<file path="config.mk">
export PLATFORM = ihp-sg13g2
export DESIGN_NAME = effect_chain_sequencer
export DESIGN_NICKNAME = d
export VERILOG_FILES = /design/src/rtl/effect_chain_sequencer_pkg.sv /design/src/rtl/effect_chain_sequencer_timer.sv /design/src/rtl/effect_chain_sequencer.sv
export SDC_FILE = /design/constraint.sdc
export NUM_CORES = 1
export LEC_CHECK = 0
export BUFFER_PORTS_ARGS = -buffer_cell sg13g2_buf_4
export CAP_MARGIN = 40
export CORE_UTILIZATION = 45
export CTS_CLUSTER_DIAMETER = 120
export DETAILED_ROUTE_END_ITERATION = 10
export PLACE_DENSITY = 0.78
export SETUP_SLACK_MARGIN = 0.5
export SLEW_MARGIN = 20
export SYNTH_ARGS = -nofsm -noshare
export SYNTH_HDL_FRONTEND = slang
export SYNTH_SLANG_ARGS = --single-unit
</file>
<file path="constraint.sdc">
create_clock -name clk -period 1.7 [get_ports clk]
set_clock_uncertainty 0.2 [all_clocks]
set_input_delay 0.51 -clock clk [delete_from_list [all_inputs] [get_ports clk]]
set_output_delay 0.51 -clock clk [all_outputs]
set_load 0.005 [all_outputs]
</file>
<file path="src/rtl/effect_chain_sequencer_pkg.sv">
// Shared types and defaults for the effect chain sequencer and its helpers.
// Holds the FSM state encoding and the default per-slot WAIT budget.
package effect_chain_sequencer_pkg;

   typedef enum logic [1:0] {
      ST_IDLE     = 2'd0,
      ST_DISPATCH = 2'd1,
      ST_WAIT     = 2'd2,
      ST_OUT      = 2'd3
   } seq_state_t;

   localparam int DEFAULT_TIMEOUT_CYCLES = 1023;

endpackage

</file>
<file path="src/rtl/effect_chain_sequencer_timer.sv">
// WAIT-state watchdog: cleared on grant, counts while waiting, flags the limit.
// The count saturates at the limit so a stalled FSM cannot wrap it.
module effect_timeout_timer
   import effect_chain_sequencer_pkg::*;
#(
   parameter int TIMEOUT_CYCLES = DEFAULT_TIMEOUT_CYCLES
) (
   input  logic clk,
   input  logic rst,
   input  logic clear,
   input  logic incr,
   output logic expired
);

   localparam int TMR_W = $clog2(TIMEOUT_CYCLES + 1);
   localparam logic [TMR_W-1:0] LIMIT = TMR_W'(TIMEOUT_CYCLES);

   logic [TMR_W-1:0] tmr;

   always_ff @(posedge clk) begin
      if (rst || clear) begin
         tmr <= '0;
      end else if (incr && !expired) begin
         tmr <= tmr + TMR_W'(1);
      end
   end

   assign expired = (tmr == LIMIT);

endmodule

</file>
<file path="src/rtl/effect_chain_sequencer.sv">
// Initiator of the my_turn/cs/done handshake: walks one sample through the
// enabled effect slots in index order and emits the result as a single pulse.
module effect_chain_sequencer
   import effect_chain_sequencer_pkg::*;
#(
   parameter int DATA_WIDTH     = 16,
   parameter int NUM_EFFECTS    = 4,
   parameter int TIMEOUT_CYCLES = DEFAULT_TIMEOUT_CYCLES
) (
   input  logic                                clk,
   input  logic                                rst,
   input  logic                                sample_valid,
   input  logic signed [DATA_WIDTH-1:0]        sample_in,
   input  logic [NUM_EFFECTS-1:0]              effect_enable,
   output logic [NUM_EFFECTS-1:0]              effect_cs,
   output logic [NUM_EFFECTS-1:0]              my_turn,
   output logic signed [DATA_WIDTH-1:0]        effect_data_in,
   input  logic [NUM_EFFECTS-1:0]              effect_done,
   input  logic [NUM_EFFECTS*DATA_WIDTH-1:0]   effect_data_out,
   output logic signed [DATA_WIDTH-1:0]        sample_out,
   output logic                                sample_out_valid,
   output logic                                busy,
   output logic                                overrun,
   output logic                                timeout
);

   localparam int IDX_W = (NUM_EFFECTS > 1) ? $clog2(NUM_EFFECTS) : 1;
   localparam logic [IDX_W-1:0] LAST_IDX = IDX_W'(NUM_EFFECTS - 1);

   seq_state_t                   state, state_next;
   logic [IDX_W-1:0]             idx, idx_next;
   logic signed [DATA_WIDTH-1:0] acc, acc_next;
   logic signed [DATA_WIDTH-1:0] slot_data;
   logic [NUM_EFFECTS-1:0]       en, en_next;
   logic [NUM_EFFECTS-1:0]       turn_next;
   logic                         tmr_clear, tmr_incr, tmr_expired;
   logic                         overrun_set, timeout_set;

   effect_timeout_timer #(
      .TIMEOUT_CYCLES(TIMEOUT_CYCLES)
   ) u_timer (
      .clk     (clk),
      .rst     (rst),
      .clear   (tmr_clear),
      .incr    (tmr_incr),
      .expired (tmr_expired)
   );

   always_comb begin
      state_next  = state;
      idx_next    = idx;
      acc_next    = acc;
      en_next     = en;
      turn_next   = my_turn;
      tmr_clear   = 1'b0;
      tmr_incr    = 1'b0;
      timeout_set = 1'b0;
      overrun_set = sample_valid && (state != ST_IDLE);
      slot_data   = effect_data_out[int'(idx)*DATA_WIDTH +: DATA_WIDTH];

      case (state)
         ST_IDLE: begin
            if (sample_valid) begin
               acc_next   = sample_in;
               en_next    = effect_enable;
               idx_next   = '0;
               state_next = ST_DISPATCH;
            end
         end

         ST_DISPATCH: begin
            if (en[idx]) begin
               turn_next      = '0;
               turn_next[idx] = 1'b1;
               tmr_clear      = 1'b1;
               state_next     = ST_WAIT;
            end else if (idx == LAST_IDX) begin
               state_next = ST_OUT;
            end else begin
               idx_next = idx + IDX_W'(1);
            end
         end

         // done has priority over the watchdog; a timed-out slot leaves acc untouched
         ST_WAIT: begin
            if (effect_done[idx] || tmr_expired) begin
               turn_next = '0;
               if (effect_done[idx]) begin
                  acc_next = slot_data;
               end else begin
                  timeout_set = 1'b1;
               end
               if (idx == LAST_IDX) begin
                  state_next = ST_OUT;
               end else begin
                  idx_next   = idx + IDX_W'(1);
                  state_next = ST_DISPATCH;
               end
            end else begin
               tmr_incr = 1'b1;
            end
         end

         ST_OUT: begin
            state_next = ST_IDLE;
         end

         default: begin
            state_next = ST_IDLE;
         end
      endcase
   end

   // sample_out/sample_out_valid are loaded on entry to OUT so they are valid during OUT
   always_ff @(posedge clk) begin
      if (rst) begin
         state            <= ST_IDLE;
         idx              <= '0;
         acc              <= '0;
         en               <= '0;
         my_turn          <= '0;
         sample_out       <= '0;
         sample_out_valid <= 1'b0;
         overrun          <= 1'b0;
         timeout          <= 1'b0;
      end else begin
         state            <= state_next;
         idx              <= idx_next;
         acc              <= acc_next;
         en               <= en_next;
         my_turn          <= turn_next;
         sample_out_valid <= (state_next == ST_OUT);
         if (state_next == ST_OUT) begin
            sample_out <= acc_next;
         end
         if (overrun_set) begin
            overrun <= 1'b1;
         end
         if (timeout_set) begin
            timeout <= 1'b1;
         end
      end
   end

   assign effect_data_in = acc;
   assign effect_cs      = en;
   assign busy           = (state != ST_IDLE);

endmodule

</file>
==> results.tsv, run 1 <==
stage	metric	value	unit
sta	rsz0062_at_grt	true	
drt	drtIter0Drc	284	
floorplan	area_enclosed_by_the_die_boundary	21460	µm²
clock_network	clock_latency_late_sink	330	ps
drt	routed_wl	16.64	mm
floorplan	fp.dieH	146.5	µm
grt	grtUsageTotal	0.1035	
worst_hold_path	worst_hold_path.endpoint	u_timer.tmr[9]	
pwr	maximum_vdd_ir_drop	5.062	mV
setup_path	critical_path.reg2reg.endpoint	sample_out[11]	
floorplan	tap_cells	0	
floorplan	initial_utilization	0.4602	
floorplan	die_x	146.5	µm
outcome	outcome	finished with violations	
yosys	syn_avg_cell_area	19.84	µm²
worst_hold_path	hold_start	u_timer.tmr[9]	
yosys	number_of_unique_standard_cell_types_used_by_synthesis	32	
cells_and_area	final_layout_size_suffix_gt1_frac	0.4724	
floorplan	rows	29	
drt	vias	3255	
grt	grt_start_max_net_pins	17	
yosys	share_of_the_yosys_chip_area_belonging_to_registers	0.4992	
cells_and_area	final-instance-count-excl-fill	580	
grt	first_global_vias	3209	
drt	drc	0	
grt	global_route.overflow_total	0	
sta	drv_slew	0	
placement	routabilityCongestion	0.5265	
drt	route.detailed.wl_per_inst	28.69	µm
yosys	synth-warning-count	1	
clock_network	numCtsBuffers	17	
pwr	powerDensity	369.7	nW/µm²
clock_network	cts_htree_levels	4	
clock_network	tritoncts	built	
sta	max_clock_freq	639.3	MHz
placement	placement.cell_area	8187	µm²
outcome	failed_checks	max-fanout violations	
sta	hold_viol_final	0	
drt	antenna_left	0	
cells_and_area	area_growth	75.12	%
yosys	synth.ff_latch_count	57	
sta	finalSetupTns	0	ps
yosys	syn_inst	282	
setup_path	r2r_start	idx[0]	
pwr	static-leakage-power	0.2591	µW
setup_path	launching_element_type_of_the_critical_path	flip-flop	
clock_network	clock_sinks	57	
placement	detailedPlacementHpwl	11.95	mm
floorplan	fp.coreArea	12150	µm²
setup_path	worst_ep_arrival_time	1570	ps
clock_network	max-clock-path-buffers	2	
placement	io_buffer_count	134	
drt	drt_pass1_iterations	5	
setup_path	setup.reg_to_reg.worst_slack	140	ps
drt	detail_route.vias_per_cell	5.612	
sta	finalSetupViolations	0	
setup_path	critical_path_peak_fanout	6	
setup_path	worstPathRequired	1710	ps
clock_network	clk_pin_slew	30	ps
cells_and_area	stdcell_area	9796	µm²
grt	antenna_found_initial	0	
grt	grt_pass1_wl	24.09	mm
sta	slew_headroom	0.9140	
setup_path	r2r.worst_path.cells	6	
cells_and_area	finalNetCount	666	
sta	layout_min_cycle_time	1564	ps
worst_hold_path	hold_path_class	reg2reg	
run	max-cap-violations	0	
sta	fin_crit_sh	0.9202	
setup_path	critical_path.endpoint_type	flip-flop	
clock_network	clock-root-buffer	buf_4	
worst_hold_path	min_delay_path_depth	2	
setup_path	timing.setup.critical_path_class	reg2reg	
placement	placed_cells	493	
sta	worst-slew-pin-transition	215.6	ps
floorplan	num_io_pins	135	
sta	fanout_violations	1	
yosys	mappedNetlistArea	5594	µm²
sta	worst_hold_slack	95.35	ps
cells_and_area	diodes	0	
## sequential cells by signal, indices dropped and copies added, names as in the netlist
| name | count |
|---|---|
| effect_data_in | 16 |
| sample_out | 16 |
| u_timer.tmr | 10 |
| effect_cs | 4 |
| my_turn | 4 |
| idx | 2 |
| state | 2 |
| overrun | 1 |
| sample_out_valid | 1 |
| timeout | 1 |
## through the flow
| step | total power, µW | setup WS, ps | util |
|---|---|---|---|
| floorplan | 2162 | -13.34 | - |
| global placement | 2378 | -92.98 | 0.6735 |
| detailed placement | 2388 | -120.1 | 0.6735 |
| CTS | 3606 | 196.4 | 0.7892 |
| global route | 3740 | 42.94 | 0.8059 |
| finish | 3622 | 135.7 | 0.8059 |
## where the power goes
| part | internal (µW) | total [µW] | switching [µW] |
|---|---|---|---|
| sequential | 1890 | 1920 | 27.3 |
| clock | 719 | 1120 | 400 |
| combinational | 363 | 584 | 220 |
## cell type report
class,instances,area (µm²)
Clock inverter,7,38.10
Timing Repair Buffer,239,3286
Tie cell,57,413.7
Fill cell,434,2359
Inverter,5,29.03
Sequential cell,57,2876
Multi-Input combinational cell,198,2762
Clock buffer,17,391.9
## per-layer routing
layer | GRT usage | routed length [µm]
Metal5 | 0 | 23
Metal4 | 0.001512 | 723
Metal3 | 0.1280 | 5798
Metal2 | 0.3079 | 10100
## placed cells by master, fill, tap and decap left out, types with 8 or more instances in the layout
cell      Yosys  final
buf_4         2    100
buf_1        13     81
buf_8         0     66
tiehi         1     57
dfrbpq_2      0     46
nor2b_1      19     19
a21oi_2       1     19
mux4_1       18     18
a22oi_1      18     18
nand2_1      32     16
nand2_2       0     16
mux2_1       16     16
a21oi_1      32     14
nor2_1       15     13
nand3_1      11     11
inv_1         5     11
dfrbpq_1     57     11
buf_2         4      9
xnor2_1       8      8
## Yosys cell counts, drive strengths merged
| master | instances | share of area |
|---|---|---|
| dfrbpq | 57 | 0.50 |
| o21ai | 2 | 0.0032 |
| xor2 | 1 | 0.0026 |
| and4 | 1 | 0.0026 |
| a22oi | 18 | 0.035 |
| a21oi | 33 | 0.054 |
| nand3 | 11 | 0.018 |
| nor2 | 15 | 0.019 |
| inv | 5 | 0.0049 |
| mux2 | 16 | 0.052 |
| nand2b | 3 | 0.0058 |
| or2 | 1 | 0.0016 |
| mux4 | 18 | 0.12 |
| or3 | 1 | 0.0023 |
| buf | 21 | 0.045 |
| nor3 | 4 | 0.0065 |
| and2 | 3 | 0.0049 |
| nor4 | 5 | 0.0097 |
| nand2 | 32 | 0.042 |
| xnor2 | 8 | 0.021 |
| tiehi | 1 | 0.0013 |
| a221oi | 1 | 0.0026 |
| nand3b | 1 | 0.0023 |
| nor2b | 20 | 0.033 |
| and3 | 4 | 0.0091 |
## worst max-delay path, cell delays in order (launching register included)
cell and delay, ps:
dfrbpq_2 210, mux4_1 290, a21oi_1 110, nand2b_1 100
a22oi_1 170, buf_4 190, mux2_1 180
## repair_timing
item                       4_1_cts  5_1_grt
setup buffers                   50       13
gates resized for setup        112       13
hold buffers                     0        0
setup endpoints to repair       99       99
pin swaps                       17       16
## worst max-delay path by stage
| stage | from | end | slack (ps) | cells after the start |
|---|---|---|---|---|
| after floorplan | effect_done[3] | sample_out[10] | -10 | 7 |
| after global placement | effect_done[3] | sample_out[15] | -90 | 8 |
| after detailed placement | effect_done[3] | sample_out[15] | -120 | 8 |
| after CTS | idx[1] | sample_out[0] | 200 | 6 |
| after global routing | idx[1] | sample_out[11] | 40 | 7 |
| final | idx[0] | sample_out[11] | 140 | 6 |
## kinds of logic after synthesis
family                 Yosys count  synth area share
AND/OR/NAND/NOR                101            0.1567
flip-flops                      57            0.4992
AO/OA/AOI/OAI                   54           0.09525
multiplexers                    34            0.1745
buffers and inverters           26           0.04963
XOR/XNOR                         9           0.02336
other                            1          0.001298
No activity file was read; power rests on OpenSTA's default activity.
==> inputs of run 2 (changes only) <==
- BUFFER_PORTS_ARGS: -buffer_cell sg13g2_buf_4 -> -buffer_cell sg13g2_buf_2
- PLACE_DENSITY: 0.78 -> not set
- PLACE_DENSITY_LB_ADDON: not set -> 0.2
==> results.tsv, run 2 (same netlist as run 1, synthesis figures left out) <==
stage	metric	value	unit	change
outcome	outcome	finished with violations		
outcome	failed_checks	max-fanout violations		
drt	antenna_left	0		unchanged
placement	detailedPlacementHpwl	11.23	mm	-6.0%
placement	placed_cells	489		-0.81%
setup_path	timing.setup.critical_path_class	reg2reg		
cells_and_area	diodes	0		unchanged
clock_network	clock_latency_late_sink	330	ps	about the same
drt	vias	3125		-4.0%
floorplan	initial_utilization	0.4602		unchanged
cells_and_area	final_core_utilization	0.7271		-0.07882
sta	rsz0062_at_grt	true		
setup_path	critical_path_peak_fanout	4		-2
drt	routed_wl	15.19	mm	-8.7%
clock_network	cts_htree_levels	4		unchanged
clock_network	clk_pin_slew	30	ps	about the same
drt	drc	0		unchanged
cells_and_area	finalNetCount	671		+0.75%
setup_path	worst_ep_arrival_time	1550	ps	-20 ps
clock_network	numCtsBuffers	17		unchanged
setup_path	r2r.worst_path.cells	9		+3
clock_network	max-clock-path-buffers	2		unchanged
grt	antenna_found_initial	0		unchanged
cells_and_area	stdcell_area	8838	µm²	-9.8%
sta	finalSetupTns	0	ps	unchanged
floorplan	fp.dieH	146.5	µm	unchanged
setup_path	critical_path.endpoint_type	flip-flop		
pwr	maximum_vdd_ir_drop	4.282	mV	-15%
pwr	powerDensity	401.1	nW/µm²	+8.5%
drt	drtIter0Drc	169		-40%
worst_hold_path	hold_path_class	reg2reg		
cells_and_area	final_layout_size_suffix_gt1_frac	0.4513		-0.02113
sta	worst-slew-pin-transition	217.2	ps	+1.633 ps
placement	io_buffer_count	134		unchanged
grt	global_route.overflow_total	0		unchanged
floorplan	area_enclosed_by_the_die_boundary	21460	µm²	unchanged
sta	max_clock_freq	648.7	MHz	+1.5%
sta	drv_slew	0		unchanged
sta	hold_viol_final	0		unchanged
sta	layout_min_cycle_time	1542	ps	-22.78 ps
sta	fanout_violations	1		unchanged
grt	grt_start_max_net_pins	17		unchanged
sta	fin_crit_sh	0.9068		-0.01340
clock_network	clock_sinks	57		unchanged
clock_network	cts_hold_buffers	0		unchanged
drt	drt_pass1_iterations	4		-1
clock_network	clock-root-buffer	buf_4		
placement	dp_worst_setup_slack	-117.8	ps	+2.256 ps
sta	finalSetupViolations	0		unchanged
run	max-cap-violations	0		unchanged
grt	first_global_vias	3088		-3.8%
grt	grt_pass1_wl	22.17	mm	-8.0%
sta	postLayoutSetupSlackWorst	158.5	ps	+22.78 ps
floorplan	tap_cells	0		unchanged
drt	route.detailed.wl_per_inst	25.97	µm	-9.5%
cells_and_area	layout_common_cells	buf_2 (144), buf_1 (80), tiehi (57)		
pwr	static-leakage-power	0.2793	µW	+7.8%
clock_network	tritoncts	built		
floorplan	fp.coreArea	12150	µm²	unchanged
floorplan	rows	29		unchanged
floorplan	num_io_pins	135		unchanged
floorplan	die_x	146.5	µm	unchanged
placement	placement.cell_area	7455	µm²	-8.9%
cells_and_area	leading_cell_type_in_the_layout_fill_and_taps_excluded	buf_2		
cells_and_area	final-instance-count-excl-fill	585		+0.86%
worst_hold_path	min_delay_path_depth	2		unchanged
setup_path	worstPathRequired	1710	ps	about the same
cells_and_area	area_growth	58.00	%	
placement	routabilityCongestion	0.5609		+6.5%
setup_path	launching_element_type_of_the_critical_path	flip-flop		
sta	slew_headroom	0.9134		about the same
drt	detail_route.vias_per_cell	5.342		-4.8%
grt	grtUsageTotal	0.09456		-0.008966
==> run 2: cell count changes in the layout (fill, tap and decap cells not counted), sizes merged <==
cell | before | now
buf | 256 | 261
==> run 2: worst paths after layout <==
path	startpoint	to	slack, ps
worst max register to register	idx[0]	sample_out[4]	160
worst max-delay path	idx[0]	sample_out[4]	160
worst min register to register	overrun	overrun	80
worst min-delay path	overrun	overrun	80
==> run 2: per-layer routing <==
layer | global-route usage | routed length, µm
Metal5 | 0 | 0
Metal4 | 0 | 592
Metal3 | 0.1346 | 6005
Metal2 | 0.2593 | 8593
==> run 2: cell type report <==
class                      count  area [µm²]
clock inverter                 7       38.10
sequential                    57        2845
tie                           57       413.7
fill                         532        3317
inverter                       5       29.03
timing repair buffer         244        2357
multi-input combinational    198        2763
clock buffer                  17       391.9
==> run 2: stage by stage <==
stage | hold WS [ps] | power, µW
3_3_place_gp | 75.04 | 2308
3_5_place_dp | 77.73 | 2318
2_1_floorplan | 69.30 | 2162
6_report | 82.42 | 3545
4_1_cts | 86.39 | 3529
5_1_grt | 107.8 | 3675
==> run 2: where the power goes <==
part	internal (µW)	switching (µW)	total, µW
Clock	720	405	1130
Combinational	295	219	514
Sequential	1890	19.1	1910
Total	2900	643	3550
==> run 2: timing repair <==
action / in CTS / in global routing
setup buffers: 54 / 18
resized for setup: 76 / 14
pin swaps: 10 / 14
endpoints found under the setup margin: 100 / 100
==> run 2: worst max-delay path: stages, from the launching register on <==
cell and delay (ps):
dfrbpq_2 210, buf_2 100, mux4_1 190, buf_1 110, and2_2 120, buf_2 100
buf_1 70, a22oi_1 90, a21oi_2 100, mux2_1 130
==> inputs of run 3 (changes only) <==
- CORE_UTILIZATION: 45 -> 47
- CTS_BUF_LIST: not set -> sg13g2_buf_8
- clock period: 1.7 -> 2 ns (I/O delays scaled with it)
==> results.tsv, run 3 (same netlist as run 1, synthesis figures left out) <==
stage	metric	value	unit	change
setup_path	r2r_start	idx[1]		
grt	global_route.overflow_total	0		unchanged
placement	detailedPlacementHpwl	10.75	mm	-4.3%
clock_network	clock-root-buffer	buf_8		
grt	grt_start_max_net_pins	17		unchanged
drt	antenna_left	0		unchanged
setup_path	r2r.worst_path.cells	8		-1
worst_hold_path	hold_path_class	reg2reg		
floorplan	fp.dieH	144.1	µm	-1.6%
drt	drc	0		unchanged
pwr	power_switching_share	0.1763		-0.005104
pwr	power.combinational.fraction	0.124		-0.021
sta	hold_viol_final	0		unchanged
clock_network	max-clock-path-buffers	2		unchanged
sta	fanout_violations	1		unchanged
pwr	power.internal	2434	µW	-16%
cells_and_area	leading_cell_type_in_the_layout_fill_and_taps_excluded	buf_2		
drt	drt_pass1_iterations	4		unchanged
cells_and_area	layout_common_cells	buf_2 (141), tiehi (57), dfrbpq_1 (54)		
worst_hold_path	worst_hold_path.endpoint	overrun		
grt	first_global_vias	2880		-6.7%
clock_network	clk_pin_slew	30	ps	about the same
clock_network	cts_htree_levels	4		unchanged
grt	grtUsageTotal	0.08970		-0.004860
setup_path	timing.setup.critical_path_class	in2reg		
sta	worst-slew-pin-transition	344.8	ps	+127.6 ps
setup_path	setup.reg_to_reg.worst_slack	390	ps	+230 ps
setup_path	critical_path.max_stage_delay	220	ps	about the same
grt	antenna_found_initial	0		unchanged
floorplan	fp.coreArea	11480	µm²	-5.5%
setup_path	worst_ep_arrival_time	1570	ps	+20 ps
drt	vias	2797		-10%
drt	route.detailed.wl_per_inst	26.19	µm	+0.85%
pwr	p_sw	520.7	µW	-19%
pwr	static-leakage-power	0.2650	µW	-5.1%
cells_and_area	final_layout_size_suffix_gt1_frac	0.4139		-0.03736
sta	finalSetupTns	0	ps	unchanged
placement	placement.cell_area	7370	µm²	-1.1%
floorplan	area_enclosed_by_the_die_boundary	20760	µm²	-3.2%
cells_and_area	finalNetCount	603		-10%
setup_path	crit_path_top_delay_cell	mux4_1		
cells_and_area	fill_cell_count	555		+4.3%
clock_network	numCtsBuffers	17		unchanged
drt	detail_route.vias_per_cell	5.410		+1.3%
floorplan	rows	28		-3.4%
outcome	outcome	finished with violations		
sta	fin_crit_sh	0.8352		
worst_hold_path	hold_start	overrun		
setup_path	sequence_of_cells_on_the_critical_path	buf_16, mux4_1, buf_1, nor2b_2, a21oi_2, a22oi_1, buf_2, buf_8, mux2_1		
outcome	failed_checks	max-fanout violations		
setup_path	critical_path_peak_fanout	8		+4
grt	grt_pass1_wl	20.71	mm	-6.6%
clock_network	cts_hold_buffers	0		unchanged
clock_network	tritoncts	built		
setup_path	launching_element_type_of_the_critical_path	input pin		
floorplan	tap_cells	0		unchanged
cells_and_area	area_growth	44.96	%	
sta	max_clock_freq	598.7	MHz	
pwr	maximum_vdd_ir_drop	3.826	mV	-11%
pwr	powerDensity	364.4	nW/µm²	-9.2%
placement	io_buffer_count	134		unchanged
cells_and_area	stdcell_area	8109	µm²	-8.3%
cells_and_area	diodes	0		unchanged
floorplan	num_io_pins	135		unchanged
placement	routabilityCongestion	0.6232		+11%
setup_path	critical_path.endpoint_type	flip-flop		
floorplan	initial_utilization	0.4872		+0.02698
drt	routed_wl	13.54	mm	-11%
pwr	pwr-share-seq	0.548		+0.010
drt	drtIter0Drc	157		-7.1%
run	max-cap-violations	0		unchanged
sta	slew_headroom	0.8625		-0.05090
sta	finalSetupViolations	0		unchanged
clock_network	clock_sinks	57		unchanged
setup_path	critical_path.reg2reg.endpoint	sample_out[13]		
setup_path	worstPathRequired	1900	ps	+190 ps
sta	drv_slew	0		unchanged
sta	layout_min_cycle_time	1670	ps	
floorplan	die_x	144.1	µm	-1.6%
worst_hold_path	min_delay_path_depth	2		unchanged
clock_network	clock_latency_late_sink	220	ps	-110 ps
pwr	share_clk_of_total_power	0.328		+0.011
sta	rsz0062_at_grt	true		
run 3: changes by cell type in the layout (fill, tap and decap cells not counted), moves of 5 or more:
cell      change
buf_1        -55
dfrbpq_2     -26
dfrbpq_1     +26
nand2_1       +5
buf_4         -5
nand2_2       -5
run 3: worst max-delay path by stage:
| stage | startpoint | cells after the start | slack, ps | end |
|---|---|---|---|---|
| floorplan | effect_done[3] | 7 | 190 | sample_out[10] |
| CTS | effect_done[3] | 9 | 360 | sample_out[10] |
| global route | effect_done[3] | 9 | 280 | sample_out[3] |
| finish | effect_done[3] | 9 | 330 | sample_out[13] |
| global placement | effect_done[3] | 9 | 80 | sample_out[15] |
| detailed placement | effect_done[3] | 8 | 50 | sample_out[0] |
run 3: repair_timing:
action | 4_1_cts | 5_1_grt
setup buffers | 8 | 4
gates resized for setup | 20 | 15
endpoints found under the setup margin | 41 | 55
pin swaps | 1 | 5
run 3: power groups by stage:
stage	sequential, µW	combinational, µW	clock [µW]
4_1_cts	1620	356	981
5_1_grt	1620	396	1040
3_3_place_gp	1630	330	0
3_5_place_dp	1630	333	0
2_1_floorplan	1620	211	0
6_report	1620	365	970
run 3: through the flow:
| stage | total power, µW | instances | worst slack (ps) | hold WS, ps | util |
|---|---|---|---|---|---|
| after floorplan | 1834 | 338 | 194.6 | 69.30 | - |
| after global placement | 1959 | 481 | 80.70 | 71.75 | 0.6419 |
| after detailed placement | 1964 | 481 | 50.69 | 77.97 | 0.6419 |
| after CTS | 2954 | 513 | 359.4 | 85.34 | 0.6993 |
| after global routing | 3055 | 517 | 276.1 | 123.0 | 0.7062 |
| final | 2955 | 517 | 329.6 | 81.10 | 0.7062 |
run 3: final cells by class:
class | count | area [µm²] | area share
clock buffers | 17 | 401.0 | 0.04945
tie cells | 57 | 413.7 | 0.05102
repair buffers | 176 | 1709 | 0.2108
inverters | 5 | 29.03 | 0.003580
flip-flops and latches | 57 | 2798 | 0.3450
clock inverters | 7 | 38.10 | 0.004699
multi-input cells | 198 | 2720 | 0.3354
run 3: per-layer routing:
metal / wire, µm / vias to the layer above / track usage
Metal4: 341 / 0 / 0
Metal2: 7421 / 1249 / 0.2319
Metal1: - / 1490 / -
Metal3: 5777 / 58 / 0.1385
Metal5: 0 / - / 0
run 3: critical path, delay by kind of cell:
kind / cells / cell delay (ps)
compound gates: 2 / 160
buf+inv: 4 / 380
mux: 2 / 380
simple gates: 1 / 60
